===== src/rtl/serial_adder_pkg.sv =====
// ---------------------------------------------------------------------------
// serial_adder_pkg
// Shared definitions for the bit-serial adder:
//   - sa_state_e   : controller states IDLE -> RUN -> DONE -> IDLE
//   - SA_W_DEFAULT : default operand/result width
// Optional feature macro used by the files importing this package:
//   SERIAL_ADD_OVF_EN (adds the signed-overflow output ovf)
// ---------------------------------------------------------------------------
package serial_adder_pkg;

   localparam int SA_W_DEFAULT = 8;

   typedef enum logic [1:0] {
      IDLE = 2'd0,
      RUN  = 2'd1,
      DONE = 2'd2
   } sa_state_e;

endpackage : serial_adder_pkg


===== src/rtl/serial_adder_fsm_if.sv =====
// ---------------------------------------------------------------------------
// serial_adder_fsm_if
// Operand and result handshakes of the bit-serial adder.
//   in_valid/in_ready   : operand handshake (a, b, cin)
//   out_valid/out_ready : result handshake (sum, cout[, ovf])
// Modports:
//   master : producer of operands / consumer of results
//   slave  : the adder itself
// Macro SERIAL_ADD_OVF_EN adds the ovf signal to both modports.
// ---------------------------------------------------------------------------
interface serial_adder_fsm_if #(
   parameter int W = 8
);

   logic         in_valid;
   logic         in_ready;
   logic [W-1:0] a;
   logic [W-1:0] b;
   logic         cin;
   logic         out_valid;
   logic         out_ready;
   logic [W-1:0] sum;
   logic         cout;
`ifdef SERIAL_ADD_OVF_EN
   logic         ovf;
`endif

`ifdef SERIAL_ADD_OVF_EN
   modport master (
      output in_valid, a, b, cin, out_ready,
      input  in_ready, out_valid, sum, cout, ovf
   );

   modport slave (
      input  in_valid, a, b, cin, out_ready,
      output in_ready, out_valid, sum, cout, ovf
   );
`else
   modport master (
      output in_valid, a, b, cin, out_ready,
      input  in_ready, out_valid, sum, cout
   );

   modport slave (
      input  in_valid, a, b, cin, out_ready,
      output in_ready, out_valid, sum, cout
   );
`endif

endinterface : serial_adder_fsm_if


===== src/rtl/serial_adder_fsm_full_add_cell.sv =====
// ---------------------------------------------------------------------------
// full_add_cell
// Combinational one-bit full adder used for each serial step.
//   a, b : operand bits
//   c    : carry in
//   s    : sum bit
//   co   : carry out
// ---------------------------------------------------------------------------
module full_add_cell (
   input  logic a,
   input  logic b,
   input  logic c,
   output logic s,
   output logic co
);

   logic ab_x_s;

   assign ab_x_s = a ^ b;
   assign s      = ab_x_s ^ c;
   // Carry propagates through c only when exactly one operand bit is set.
   assign co     = (a & b) | (c & ab_x_s);

endmodule : full_add_cell


===== src/rtl/serial_adder_fsm.sv =====
// ---------------------------------------------------------------------------
// serial_adder_fsm
// Bit-serial, LSB-first W-bit adder. Operands are captured in IDLE, one
// full-add step runs per clock in RUN, and the result is offered in DONE
// until the consumer accepts it.
// Ports:
//   clk   : rising-edge clock
//   rst_n : asynchronous active-low reset
//   bus   : serial_adder_fsm_if.slave
//           in_valid/in_ready, a, b, cin   (operands, in_ready only in IDLE)
//           out_valid/out_ready, sum, cout (result, out_valid only in DONE)
//           ovf                            (only with SERIAL_ADD_OVF_EN)
// Parameter:
//   W     : operand/result width, W >= 2
// Macro SERIAL_ADD_OVF_EN adds a signed-overflow flag captured on entry
// to DONE.
// ---------------------------------------------------------------------------
module serial_adder_fsm
   import serial_adder_pkg::*;
#(
   parameter int W = SA_W_DEFAULT
) (
   input  logic               clk,
   input  logic               rst_n,
   serial_adder_fsm_if.slave  bus
);

   localparam int            CW       = $clog2(W);
   localparam logic [CW-1:0] CNT_LAST = CW'(W - 1);

   sa_state_e     state_r;
   sa_state_e     state_nxt_s;

   logic [W-1:0]  a_sh_r;
   logic [W-1:0]  b_sh_r;
   logic [W-1:0]  sum_r;
   logic          carry_r;
   logic          cout_r;
   logic [CW-1:0] cnt_r;
   logic          in_ready_r;
   logic          out_valid_r;

   logic          accept_s;
   logic          step_s;
   logic          last_s;
   logic          s_s;
   logic          co_s;

`ifdef SERIAL_ADD_OVF_EN
   logic          ovf_r;
`endif

   // Single full-add cell shared by every step of the serial addition.
   full_add_cell u_cell (
      .a  (a_sh_r[0]),
      .b  (b_sh_r[0]),
      .c  (carry_r),
      .s  (s_s),
      .co (co_s)
   );

   // State register.
   always_ff @(posedge clk or negedge rst_n) begin
      if (!rst_n) begin
         state_r <= IDLE;
      end else begin
         state_r <= state_nxt_s;
      end
   end

   // Next-state logic and per-state datapath strobes.
   always_comb begin
      state_nxt_s = state_r;
      accept_s    = 1'b0;
      step_s      = 1'b0;
      last_s      = 1'b0;
      case (state_r)
         IDLE: begin
            accept_s = bus.in_valid;
            if (bus.in_valid) begin
               state_nxt_s = RUN;
            end else begin
               state_nxt_s = IDLE;
            end
         end
         RUN: begin
            step_s = 1'b1;
            last_s = (cnt_r == CNT_LAST);
            if (cnt_r == CNT_LAST) begin
               state_nxt_s = DONE;
            end else begin
               state_nxt_s = RUN;
            end
         end
         DONE: begin
            if (bus.out_ready) begin
               state_nxt_s = IDLE;
            end else begin
               state_nxt_s = DONE;
            end
         end
         default: begin
            state_nxt_s = IDLE;
         end
      endcase
   end

   // Operand shift registers, carry flop, step counter and result capture.
   always_ff @(posedge clk or negedge rst_n) begin
      if (!rst_n) begin
         a_sh_r  <= {W{1'b0}};
         b_sh_r  <= {W{1'b0}};
         sum_r   <= {W{1'b0}};
         carry_r <= 1'b0;
         cout_r  <= 1'b0;
         cnt_r   <= {CW{1'b0}};
      end else if (accept_s) begin
         a_sh_r  <= bus.a;
         b_sh_r  <= bus.b;
         carry_r <= bus.cin;
         cnt_r   <= {CW{1'b0}};
      end else if (step_s) begin
         a_sh_r  <= {1'b0, a_sh_r[W-1:1]};
         b_sh_r  <= {1'b0, b_sh_r[W-1:1]};
         // New bit enters at the MSB so the LSB-first stream lands in place
         // after W steps.
         sum_r   <= {s_s, sum_r[W-1:1]};
         carry_r <= co_s;
         if (last_s) begin
            // Counter parks on its last value instead of wrapping.
            cout_r <= co_s;
            cnt_r  <= cnt_r;
         end else begin
            cout_r <= cout_r;
            cnt_r  <= cnt_r + CW'(1);
         end
      end
   end

`ifdef SERIAL_ADD_OVF_EN
   // Signed overflow: carry into the MSB differs from carry out of it.
   // carry_r still holds the carry into bit W-1 during the last step.
   always_ff @(posedge clk or negedge rst_n) begin
      if (!rst_n) begin
         ovf_r <= 1'b0;
      end else if (step_s && last_s) begin
         ovf_r <= carry_r ^ co_s;
      end
   end

   assign bus.ovf = ovf_r;
`endif

   // Handshake flags registered from the next state so they align with it.
   always_ff @(posedge clk or negedge rst_n) begin
      if (!rst_n) begin
         in_ready_r  <= 1'b1;
         out_valid_r <= 1'b0;
      end else begin
         in_ready_r  <= (state_nxt_s == IDLE);
         out_valid_r <= (state_nxt_s == DONE);
      end
   end

   assign bus.in_ready  = in_ready_r;
   assign bus.out_valid = out_valid_r;
   assign bus.sum       = sum_r;
   assign bus.cout      = cout_r;

endmodule : serial_adder_fsm


===== src/flat_wrapper.sv =====
// flat-port wrapper written by rule: the top's interface ports become plain ports
module serial_adder_fsm_flat import serial_adder_pkg::*;
#(
   parameter int W = SA_W_DEFAULT
)
  (clk, rst_n, bus_in_valid, bus_a, bus_b, bus_cin, bus_out_ready, bus_in_ready, bus_out_valid, bus_sum, bus_cout);
  serial_adder_fsm_if #(.W(W)) bus_i ();
  input  logic clk;
  input  logic rst_n;
  input wire logic [$bits(bus_i.in_valid)-1:0] bus_in_valid;
  input wire logic [$bits(bus_i.a)-1:0] bus_a;
  input wire logic [$bits(bus_i.b)-1:0] bus_b;
  input wire logic [$bits(bus_i.cin)-1:0] bus_cin;
  input wire logic [$bits(bus_i.out_ready)-1:0] bus_out_ready;
  output wire logic [$bits(bus_i.in_ready)-1:0] bus_in_ready;
  output wire logic [$bits(bus_i.out_valid)-1:0] bus_out_valid;
  output wire logic [$bits(bus_i.sum)-1:0] bus_sum;
  output wire logic [$bits(bus_i.cout)-1:0] bus_cout;
  assign bus_i.in_valid = bus_in_valid;
  assign bus_i.a = bus_a;
  assign bus_i.b = bus_b;
  assign bus_i.cin = bus_cin;
  assign bus_i.out_ready = bus_out_ready;
  assign bus_in_ready = bus_i.in_ready;
  assign bus_out_valid = bus_i.out_valid;
  assign bus_sum = bus_i.sum;
  assign bus_cout = bus_i.cout;
  serial_adder_fsm #(.W(W)) u_core (.clk(clk), .rst_n(rst_n), .bus(bus_i));
endmodule

===== config.mk =====
export PLATFORM = asap7
export DESIGN_NAME = serial_adder_fsm_flat
export DESIGN_NICKNAME = d
export VERILOG_FILES = /design/src/rtl/serial_adder_pkg.sv /design/src/rtl/serial_adder_fsm_if.sv /design/src/rtl/serial_adder_fsm_full_add_cell.sv /design/src/rtl/serial_adder_fsm.sv /design/src/flat_wrapper.sv
export SDC_FILE = /design/constraint.sdc
export NUM_CORES = 1
export LEC_CHECK = 0
export BUFFER_PORTS_ARGS = -buffer_cell BUFx2_ASAP7_75t_R
export CAP_MARGIN = 5
export CORE_UTILIZATION = 57
export CORNER = TC
export DETAILED_ROUTE_END_ITERATION = 6
export HOLD_SLACK_MARGIN = 3.0
export PLACE_DENSITY = 0.83
export SLEW_MARGIN = 20
export SYNTH_ARGS = -nofsm -noshare
export SYNTH_HDL_FRONTEND = slang
export SYNTH_SLANG_ARGS = --single-unit
export TNS_END_PERCENT = 100

===== constraint.sdc =====
# times in ps, capacitances in fF
create_clock -name clk -period 260 [get_ports clk]
set_input_delay 52 -clock clk [delete_from_list [all_inputs] [get_ports clk]]
set_output_delay 52 -clock clk [all_outputs]
set_load 2 [all_outputs]

Yosys cells after proc, flatten, opt, wreduce, memory -nomap -nowiden. Cells that the tools add are included. W data, S select, Z words.

Register bits: 33. Word-level logic and storage cells: 43.

Add/subtract/negate cells: 1. Equal/unequal tests: 5. Bitwise logic cells: 6. Reductions and logical operators: 6. Multiplexer cells: 16.

Operator list (count): $mux W8 (4); $mux W3 (3); $mux W1 (6); $pmux W2 S3 (1); $eq A2 B2 Y1 const B (2); $logic_not A2 Y1 (2); $mux W2 (2); $reduce_and A2 Y1 (2); $add A3 B1 Y3 const B (1); $eq A3 B3 Y1 const B (1); $reduce_and A3 Y1 (1); $and A1 B1 Y1 (2); $eq A2 B1 Y1 const B (1); $ne A2 B1 Y1 const B (1); $reduce_bool A2 Y1 (1); $xor A1 B1 Y1 (2); $not A1 Y1 (1); $or A1 B1 Y1 (1).

Depth between registers and ports, before layout. Gate-level depths: netlist (run 1).

Word-level depth: 5. Depth in mapped cells: 4. Depth with buffers taken out: 4.

Cells and area by module. From an unflattened synthesis (run 1), not the netlist that was laid out.

Cells, all modules: 172. Area, all modules: 25.340 um2.

Modules (own cells, without submodules): serial_adder_fsm (cells each 169, area each 24.990 um2, times used 1, sequential area each 12.131 um2); full_add_cell (cells each 3, area each 0.350 um2, times used 1, sequential area each 0.000 um2).

Worst setup path after synthesis (run 1). No wires, ideal clock.

Path type: reg2out. Start point: register u_core.out_valid_r, in the netlist u_core.bus.out_valid. End point: output port bus_out_valid. Cell stages (with the launch flop): 4. Data arrival time: 143.9 ps. Path buffers: 2. Setup slack: 64.1 ps. Path through: DFFASRHQNx1 -> INVx2 -> BUFx6f -> BUFx3.

RTL lines: start, declared (line serial_adder_fsm.sv:41) `logic out_valid_r;`; start signal, assigned (line serial_adder_fsm.sv:161) `out_valid_r <= (state_nxt_s == DONE);`; end, declared (line flat_wrapper.sv:16) `output wire logic [$bits(bus_i.out_valid)-1:0] bus_out_valid;`.

No word-level cell between the ends.

Worst setup path after layout (run 1).
Start point: register u_core.out_valid_r, in the netlist u_core.bus.out_valid. End point: output port bus_out_valid.

No word-level cell between the ends.

==> results.py, run 1 <==
metrics = {
    "run_status": {
        "status": "finished clean",
    },
    "timing": {
        "period_needed_ps": 248,
        "finalHoldViolCount": 0,
        "max_slew_margin_pct": 55.2,
        "slew_violations": 0,
        "fin_tns_setup_ps": 0,
        "clock.fmax_mhz": 4030,
        "rsz0062_at_grt": "false",
        "setup_violations": 0,
        "tightest_slew_ps": 143,
        "finalCritPeriodShare_pct": 95.4,
        "finalClockSkew_ps": 4.29,
        "holdWs_ps": 19.3,
    },
    "synth": {
        "avgSynthCellArea_um2": 0.142,
        "synth_compound_area_share_pct": 22.9,
        "synth_largest_area_cell": "DFFASRHQNx1",
        "yosysWarnings": 1,
        "yosys.area_share.xor_xnor_pct": 0,
        "ys_types": 25,
        "syn_area_um2": 26.2,
        "synth_fa_ha_area_share_pct": 0.779,
        "synth_top_area_share_pct": 46.3,
        "synth_simple_gate_area_share_pct": 18.3,
        "ys_ff_latch": 32,
        "netlist_instances": 184,
        "synth_comb_area_leader": "compound AO/OA/AOI/OAI gates",
        "yosysSeqAreaShare_pct": 46.3,
        "synth.area.top_cells": "DFFASRHQNx1 (46%), OA21x2 (9.0%), AO221x1 (8.3%), NOR2x1 (5.7%), AND3x1 (5.3%)",
    },
    "power": {
        "power_density_nw_per_um2": 24700,
        "seqPwrFrac_pct": 34.6,
        "irDropWorstVdd_mv": 6.00,
        "switching_share_pct": 38.4,
        "leakage_nw": 19.9,
        "clkPwrFrac_pct": 14.9,
        "internal-power_w": 0.000474,
        "power.switching_w": 0.000296,
        "combPwrFrac_pct": 50.5,
    },
    "cts": {
        "tritoncts": "built",
        "clk_latency_ps": 51,
        "root_buffer": "BUFx2",
        "hold_buffers": 0,
        "clockBufferDepth": 2,
        "cts_max_level": 2,
        "clock_sinks": 32,
        "clk_pin_slew_worst_paths_ps": 32,
        "cts_buffers": 5,
    },
    "setup_path": {
        "reg2reg_to": "u_core.a_sh_r[1]",
        "timing_worst_setup_path_type": "reg2out",
        "setup.worst_path.end": "bus_out_valid",
        "reg2reg_slack_ps": 35,
        "required_ps": 208,
        "path_max_fanout": 24,
        "rr_worst_depth": 3,
        "crit_path_start": "u_core.bus.out_valid",
        "endpoint_kind": "output pin",
        "r2r-start": "u_core.bus.out_valid",
        "worstPathArrival_ps": 196,
        "critPathLaunchType": "flop",
    },
    "drt": {
        "dr.pass1.iters": 2,
        "wl_per_cell_um": 1.56,
        "drt_iter0_drc": 26,
        "routed_wl_um": 460,
        "post-route-drc-count": 0,
        "vias": 1880,
        "viasPerCell": 6.39,
        "antenna_left": 0,
    },
    "floorplanning": {
        "die_x_um": 8.78,
        "num_rows": 24,
        "coreArea_um2": 43.7,
        "start_util_pct": 59.9,
        "io_pins": 32,
        "die_h_um": 8.78,
        "die-area_um2": 77.1,
    },
    "global_route": {
        "grt_max_degree": 33,
        "grt-ovfl-total": 0,
        "grt_pass1_wl_um": 753,
        "first_global_vias": 1745,
        "grt_usage_pct": 7.68,
    },
    "placed_design": {
        "dp_hpwl_um": 327,
        "io_buffers": 31,
        "place.gp.congestion": 0.488,
    },
    "finish": {
        "final_nets": 267,
        "final.fill_count": 225,
        "syn2layout_area_growth_pct": 18.9,
        "drive_above_1_share_pct": 30.9,
        "antenna_cells": 0,
        "final_common_cell": "BUFx2",
        "mostFrequentLayoutCells": "BUFx2 (36), DFFASRHQNx1 (32), TIEHIx1 (32)",
    },
    "flow_run": {
        "drv_cap": 0,
    },
    "worst_hold_path": {
        "min_path_type": "in2async",
    },
}
## repair_timing
| action | CTS | global route |
|---|---|---|
| gates resized for setup | 0 | 1 |
| setup buffers | 0 | 0 |
| endpoints found under the hold margin | 0 | 0 |
| endpoints found under the setup margin | 0 | 1 |
## cell type report
cell class | instances | area [um^2] | share of cell area, %
timing repair buffer | 37 | 2.84 | 9.13
sequential | 32 | 12.1 | 39.0
tap | 48 | 1.40 | 4.49
multi-input combinational | 105 | 11.0 | 35.3
tie | 32 | 1.40 | 4.49
clock buffer | 8 | 0.948 | 3.04
inverter | 32 | 1.44 | 4.63
## registers in the layout, summed over array words and instances (netlist names)
signal	count
u_core.cnt_r	3
u_core.state_r	1
u_core.bus.out_valid	1
u_core.bus.cout	1
u_core.b_sh_r	8
u_core.bus.sum	8
u_core.carry_r	1
u_core.a_sh_r	8
u_core.bus.in_ready	1
## per-layer routing
metal / wire, um / up-vias / share of wire [%] / track usage [%]
M5: 29 / 0 / 6.3 / 3.42
M6: 0 / 0 / 0 / 0
M2: 165 / 1030 / 36 / 16.6
M7: 0 / - / 0 / 0
M3: 226 / 110 / 49 / 15.2
M1: - / 710 / - / -
M4: 38 / 30 / 8.3 / 2.41
## cells in the mapped netlist
library cell	count
OA21x2	23
OR5x1	1
AOI21x1	2
AO22x1	4
NOR2x1	17
INVx1	30
AO21x1	4
BUFx4f	1
NAND2x1	3
AND5x1	1
AND3x1	16
AND2x4	1
BUFx2	3
AND2x2	3
BUFx6f	7
TIEHIx1	1
OR3x2	1
DFFASRHQNx1	32
OAI21x1	3
AND3x2	1
FAx1	1
INVx2	2
AO221x1	15
BUFx3	3
OR3x1	9
## worst max-delay path, stage by stage, from the launching register on
cell         delay, ps
DFFASRHQNx1         76
INVx3               37
BUFx2               32
## power groups by stage
stage / registers (W) / logic [W] / clock network (W)
after CTS: 0.000266 / 0.000387 / 0.000115
after detailed placement: 0.000270 / 0.000387 / 0
after global placement: 0.000270 / 0.000382 / 0
after global routing: 0.000270 / 0.000406 / 0.000119
after floorplan: 0.000269 / 0.000351 / 0
final: 0.000266 / 0.000388 / 0.000115
## cells by family (layout without fill, tap and decap cells)
group	count (synthesis)	in the layout
DFF	32	32
and+or+nand+nor	53	53
other	1	32
adders and majority gates	1	1
buffers and inverters	46	77
AOI/OAI and AO/OA	51	51
## through the flow
step	setup WS [ps]	power, W	cell area [um^2]	util, %	instances
floorplan	64.1	0.000620	27.6	-	215
global placement	46.5	0.000652	30.2	69.0	286
CTS	3.01	0.000768	31.1	71.2	294
global route	3.77	0.000794	31.1	71.2	294
detailed placement	42.5	0.000657	30.2	69.0	286
finish	12.0	0.000770	31.1	71.2	294
## how the worst min path moves through the flow
stage	endpoint	slack, ps	cells past startpoint
after detailed placement	u_core.bus.sum[7]	58	1
final	u_core.b_sh_r[5]	19	1
after CTS	u_core.bus.out_valid	20	3
after floorplan	u_core.bus.in_ready	25	0
after global placement	u_core.bus.cout	58	1
after global routing	u_core.bus.out_valid	19	3
Power figures use the tool's default switching activity.
==> run 2: changes to the inputs <==
--- a/config.mk
+++ b/config.mk
@@ -5,6 +5,7 @@
 export SDC_FILE = /design/constraint.sdc
 export NUM_CORES = 1
 export LEC_CHECK = 0
+export ABC_AREA = 1
 export BUFFER_PORTS_ARGS = -buffer_cell BUFx2_ASAP7_75t_R
 export CAP_MARGIN = 5
 export CORE_UTILIZATION = 57
@@ -12,6 +13,7 @@
 export DETAILED_ROUTE_END_ITERATION = 6
 export HOLD_SLACK_MARGIN = 3.0
 export PLACE_DENSITY = 0.83
+export SKIP_LAST_GASP = 1
 export SLEW_MARGIN = 20
 export SYNTH_ARGS = -nofsm -noshare
 export SYNTH_HDL_FRONTEND = slang
==> results.py, run 2 <==
metrics = {
    "finish": {
        "final_nets": 261,
        "mostFrequentLayoutCells": "BUFx2 (36), DFFASRHQNx1 (32), TIEHIx1 (32)",
        "seqCellArea_um2": 12.1,
        "antenna_cells": 0,
        "final_common_cell": "BUFx2",
        "multi_input_area_um2": 11.6,
        "syn2layout_area_growth_pct": 21.2,
        "final.fill_count": 243,
        "drive_above_1_share_pct": 29.2,
    },
    "placed_design": {
        "place.gp.congestion": 0.490,
        "io_buffers": 31,
        "dp_hpwl_um": 306,
    },
    "power": {
        "irDropWorstVdd_mv": 5.51,
        "power_density_nw_per_um2": 25000,
        "internal-power_w": 0.000435,
        "seqPwrFrac_pct": 34.3,
        "power.switching_w": 0.000357,
        "leakage_nw": 19.6,
        "switching_share_pct": 45.0,
        "clkPwrFrac_pct": 12.1,
        "combPwrFrac_pct": 53.6,
    },
    "setup_path": {
        "path_cells": "INVx5, BUFx2",
        "r2r-start": "u_core.bus.out_valid",
        "reg2reg_to": "u_core.bus.sum[7]",
        "required_ps": 208,
        "timing_worst_setup_path_type": "reg2out",
        "rr_worst_depth": 5,
        "worstPathArrival_ps": 192,
        "cpLargestDelayFamily": "flip-flops",
        "cp_slowest_cell": "DFFASRHQNx1",
        "path_max_fanout": 10,
        "slowest_delay_ps": 83,
        "reg2reg_slack_ps": 28,
        "endpoint_kind": "output pin",
        "critPathLaunchType": "flop",
        "path_buf_inv": 2,
    },
    "synth": {
        "async_flop_share_pct": 100,
        "synth.area.top_cells": "DFFASRHQNx1 (46%), NOR3x1 (9.8%), AOI21x1 (8.0%), NAND2x1 (7.7%), INVx1 (3.9%)",
        "synth_fa_ha_area_share_pct": 0.782,
        "netlist_instances": 169,
        "ys_types": 28,
        "avgSynthCellArea_um2": 0.154,
        "synth_top_area_share_pct": 46.5,
        "synth_most_common_cell": "DFFASRHQNx1",
        "yosysSeqAreaShare_pct": 46.5,
        "synth_largest_area_cell": "DFFASRHQNx1",
        "synth_compound_area_share_pct": 14.6,
        "synth_ff_type": "DFFASRHQNx1",
        "ys_top_cells_by_count": "DFFASRHQNx1 (32), INVx1 (23), NAND2x1 (23)",
        "synth_comb_area_leader": "simple AND/OR/NAND/NOR gates",
        "yosys.area_share.xor_xnor_pct": 0.615,
        "synth_simple_gate_area_share_pct": 28.4,
        "syn_area_um2": 26.1,
        "ys_ff_latch": 32,
        "yosysWarnings": 1,
    },
    "drt": {
        "antenna_left": 0,
        "post-route-drc-count": 0,
        "routed_wl_um": 388,
        "dr.pass1.iters": 2,
        "vias": 1601,
        "wl_per_cell_um": 1.35,
        "viasPerCell": 5.56,
        "drt_iter0_drc": 26,
    },
    "timing": {
        "tightest_slew_ps": 140,
        "clock.fmax_mhz": 4090,
        "finalClockSkew_ps": 5.20,
        "fin_tns_setup_ps": 0,
        "period_needed_ps": 244,
        "finalHoldViolCount": 0,
        "setup_violations": 0,
        "finalCritPeriodShare_pct": 94.0,
        "holdWs_ps": 14.6,
        "rsz0062_at_grt": "false",
        "slew_violations": 0,
        "max_slew_margin_pct": 56.2,
    },
    "cts": {
        "cts_buffers": 5,
        "cts_max_level": 2,
        "clk_latency_ps": 51,
        "clockBufferDepth": 2,
        "root_buffer": "BUFx2",
        "clock_sinks": 32,
        "hold_buffers": 0,
        "clk_pin_slew_worst_paths_ps": 32,
        "tritoncts": "built",
    },
    "floorplanning": {
        "die_h_um": 8.77,
        "die-area_um2": 76.8,
        "num_rows": 24,
        "coreArea_um2": 43.4,
        "die_x_um": 8.77,
        "io_pins": 32,
        "start_util_pct": 60.1,
    },
    "global_route": {
        "grt_max_degree": 33,
        "grt_pass1_wl_um": 695,
        "grt_usage_pct": 7.12,
        "grt-ovfl-total": 0,
        "first_global_vias": 1565,
    },
    "worst_hold_path": {
        "min_path_type": "in2reg",
        "min_to": "u_core.b_sh_r[7]",
        "hold_start": "bus_b[7]",
        "hold_depth": 3,
    },
    "run_status": {
        "status": "finished clean",
    },
    "flow_run": {
        "drv_cap": 0,
    },
}
-- run 2: worst max path at each step --
stage | depth (start not counted) | slack (ps) | startpoint | to
after floorplan | 6 | 46 | u_core.bus.out_valid | u_core.bus.cout
after global placement | 5 | 22 | u_core.bus.out_valid | u_core.bus.cout
after detailed placement | 4 | 17 | u_core.bus.out_valid | u_core.cnt_r[0]
after CTS | 2 | 0.8 | u_core.bus.out_valid | bus_out_valid
after global routing | 2 | 8 | u_core.bus.out_valid | bus_out_valid
final | 2 | 16 | u_core.bus.out_valid | bus_out_valid
-- run 2: kinds of logic after synthesis --
kind of cell | after synthesis
AND/OR/NAND/NOR | 65
adder cells (fa/ha/maj) | 1
buffers and inverters | 35
AO/OA/AOI/OAI | 34
XOR/XNOR | 1
flip-flops | 32
other | 1
-- run 2: cell type report --
type	count	share of cell area, %
multi-input combinational	101	36.6
timing repair buffer	39	9.36
inverter	28	4.33
tie	32	4.43
clock inverter	1	0.231
clock buffer	7	2.26
sequential	32	38.4
tap	48	4.43
-- run 2: layer usage --
layer	track usage, %	vias up	wire length [um]
M7	0	-	0
M6	0	0	0
M4	3.32	22	40
M2	16.5	862	146
M1	-	630	-
M3	12.3	87	178
M5	3.20	0	23
-- run 2: through the flow --
step / total power [W] / cells / instance area, um^2 / utilization (%) / setup slack [ps]
global route: 0.000827 / 288 / 31.6 / 72.9 / 7.92
floorplan: 0.000652 / 200 / 27.5 / - / 45.6
CTS: 0.000790 / 286 / 31.4 / 72.5 / 0.830
detailed placement: 0.000697 / 278 / 30.7 / 70.7 / 16.9
finish: 0.000792 / 288 / 31.6 / 72.9 / 15.6
global placement: 0.000691 / 278 / 30.7 / 70.7 / 21.5
-- run 2: tightest hold or removal path, delay by kind of cell --
family | cells | cell delay, ps
compound gates | 1 | 9
buf+inv | 2 | 23
-- run 2: power groups by stage --
stage / Combinational [W] / Clock [W] / Sequential (W)
CTS: 0.000420 / 0.0000966 / 0.000274
global route: 0.000450 / 0.000101 / 0.000276
global placement: 0.000414 / 0 / 0.000277
finish: 0.000424 / 0.0000961 / 0.000271
detailed placement: 0.000419 / 0 / 0.000278
floorplan: 0.000384 / 0 / 0.000268
-- run 2: what timing repair did --
item,in CTS,in global routing
setup endpoints to repair,0,1
hold endpoints to repair,0,0
resized for setup,0,0
setup buffers,0,2
==> run 3: changes to the inputs <==
--- a/config.mk
+++ b/config.mk
@@ -5,14 +5,13 @@
 export SDC_FILE = /design/constraint.sdc
 export NUM_CORES = 1
 export LEC_CHECK = 0
-export ABC_AREA = 1
 export BUFFER_PORTS_ARGS = -buffer_cell BUFx2_ASAP7_75t_R
 export CAP_MARGIN = 5
-export CORE_UTILIZATION = 57
+export CORE_UTILIZATION = 61
 export CORNER = TC
 export DETAILED_ROUTE_END_ITERATION = 6
 export HOLD_SLACK_MARGIN = 3.0
-export PLACE_DENSITY = 0.83
+export PLACE_DENSITY = 0.88
 export SKIP_LAST_GASP = 1
 export SLEW_MARGIN = 20
 export SYNTH_ARGS = -nofsm -noshare
==> constraint.sdc (replaced) <==
# times in ps, capacitances in fF
create_clock -name clk -period 315 [get_ports clk]
set_input_delay 63 -clock clk [delete_from_list [all_inputs] [get_ports clk]]
set_output_delay 63 -clock clk [all_outputs]
set_load 2 [all_outputs]
==> results.py, run 3 (synthesis results as in run 1) <==
metrics = {
    "cts": {
        "root_buffer": "BUFx2",
        "cts_max_level": 2,
        "tritoncts": "built",
        "clk_latency_ps": 52,
        "cts_setup_buffers": 0,
        "clk_pin_slew_worst_paths_ps": 31,
        "cts_resized": 0,
        "clock_sinks": 32,
        "hold_buffers": 0,
        "clockBufferDepth": 2,
        "cts_buffers": 5,
    },
    "floorplanning": {
        "die-area_um2": 73.2,
        "num_rows": 23,
        "start_util_pct": 65.1,
        "die_x_um": 8.55,
        "coreArea_um2": 40.2,
        "io_pins": 32,
        "die_h_um": 8.55,
    },
    "setup_path": {
        "r2r-start": "u_core.bus.out_valid",
        "required_ps": 252,
        "path_max_fanout": 19,
        "crit_path_start": "u_core.bus.out_valid",
        "critPathLaunchType": "flop",
        "timing_worst_setup_path_type": "reg2out",
        "endpoint_kind": "output pin",
        "reg2reg_slack_ps": 88,
        "worstPathArrival_ps": 215,
    },
    "run_status": {
        "status": "finished clean",
    },
    "timing": {
        "clock.fmax_mhz": 3590,
        "max_slew_margin_pct": 57.4,
        "tightest_slew_ps": 136,
        "setup_violations": 0,
        "slew_violations": 0,
        "period_needed_ps": 278,
        "finalClockSkew_ps": 4.78,
        "rsz0062_at_grt": "false",
        "finalCritPeriodShare_pct": 88.3,
        "finalHoldViolCount": 0,
        "fin_tns_setup_ps": 0,
        "setup_ws_ps": 36.8,
    },
    "placed_design": {
        "dp_hpwl_um": 304,
        "place.gp.congestion": 0.473,
        "io_buffers": 31,
        "place_ws_ps": 66.6,
    },
    "global_route": {
        "grt-ovfl-total": 0,
        "grt_pass1_wl_um": 714,
        "first_global_vias": 1653,
        "grt_usage_pct": 7.39,
        "grt_max_degree": 34,
    },
    "finish": {
        "final_common_cell": "BUFx2",
        "mostFrequentLayoutCells": "BUFx2 (38), DFFASRHQNx1 (32), TIEHIx1 (32)",
        "final_nets": 264,
        "drive_above_1_share_pct": 30.0,
        "syn2layout_area_growth_pct": 16.4,
        "final.fill_count": 213,
        "antenna_cells": 0,
    },
    "power": {
        "leakage_nw": 18.9,
        "irDropWorstVdd_mv": 6.23,
        "seqPwrFrac_pct": 37.2,
        "power.switching_w": 0.000236,
        "power_density_nw_per_um2": 19800,
        "clkPwrFrac_pct": 11.9,
        "switching_share_pct": 39.2,
        "internal-power_w": 0.000366,
        "combPwrFrac_pct": 50.9,
    },
    "drt": {
        "post-route-drc-count": 0,
        "vias": 1853,
        "drt_iter0_drc": 63,
        "antenna_left": 0,
        "routed_wl_um": 433,
        "dr.pass1.iters": 3,
        "viasPerCell": 6.41,
        "wl_per_cell_um": 1.50,
    },
    "worst_hold_path": {
        "min_path_type": "in2async",
    },
    "flow_run": {
        "drv_cap": 0,
    },
}
-- run 3: cell types whose count changed in the layout (fill, tap and decap cells not counted), moves of 6 or more --
| cell | before | now |
|---|---|---|
| AND3x1 | 1 | 16 |
| OR2x2 | 6 | 0 |
| OR3x1 | 0 | 9 |
| NOR2x1 | 9 | 17 |
| NOR3x1 | 16 | 0 |
| AOI21x1 | 18 | 2 |
| OA21x2 | 1 | 23 |
| AO221x1 | 0 | 15 |
| NAND2x1 | 23 | 3 |
| INVx1 | 23 | 30 |
-- run 3: metal layers --
metal	wire [um]	track usage [%]	vias to the layer above
M1	-	-	704
M5	24	3.44	0
M6	0	0	0
M2	155	16.8	992
M4	44	2.58	27
M7	0	0	-
M3	207	13.7	130
-- run 3: worst max-delay path, cell delays in order (launching register included) --
cell and delay, ps:
DFFASRHQNx1 84, INVx2 45, BUFx2 34
-- run 3: area by class of cell --
class / instances / area (um^2) / area share (%)
tap: 46 / 1.34 / 4.40
timing repair buffer: 34 / 2.52 / 8.27
multi-input combinational: 105 / 11.0 / 36.0
clock buffer: 8 / 0.685 / 2.25
sequential: 32 / 12.1 / 39.8
tie: 32 / 1.40 / 4.59
inverter: 32 / 1.43 / 4.69
-- run 3: final timing paths --
path                                        end  cells after the start
setup reg to reg               u_core.a_sh_r[0]                      4
max in group asynchronous   u_core.bus.in_ready                      1
hold / removal                u_core.bus.sum[1]                      1
setup / recovery                  bus_out_valid                      2
min in group clk           u_core.bus.out_valid                      3
hold reg to reg               u_core.bus.sum[7]                      1
-- run 3: through the flow --
stage          hold WS, ps  instances  instance area (um^2)  total power (W)  utilization (%)
3_5_place_dp          57.8        281                  29.8         0.000534             74.1
6_report              29.9        289                  30.5         0.000602             75.8
3_3_place_gp          57.6        281                  29.8         0.000532             74.1
2_1_floorplan         36.3        215                  27.6         0.000512                -
5_1_grt               30.1        289                  30.5         0.000625             75.8
4_1_cts               31.9        289                  30.5         0.000604             75.8
-- run 3: power by group through the flow --
stage          clock network, W  logic [W]  registers, W
6_report              0.0000716   0.000307      0.000224
5_1_grt               0.0000747   0.000322      0.000227
4_1_cts               0.0000716   0.000308      0.000224
3_5_place_dp                  0   0.000306      0.000228
3_3_place_gp                  0   0.000304      0.000227
2_1_floorplan                 0   0.000290      0.000222
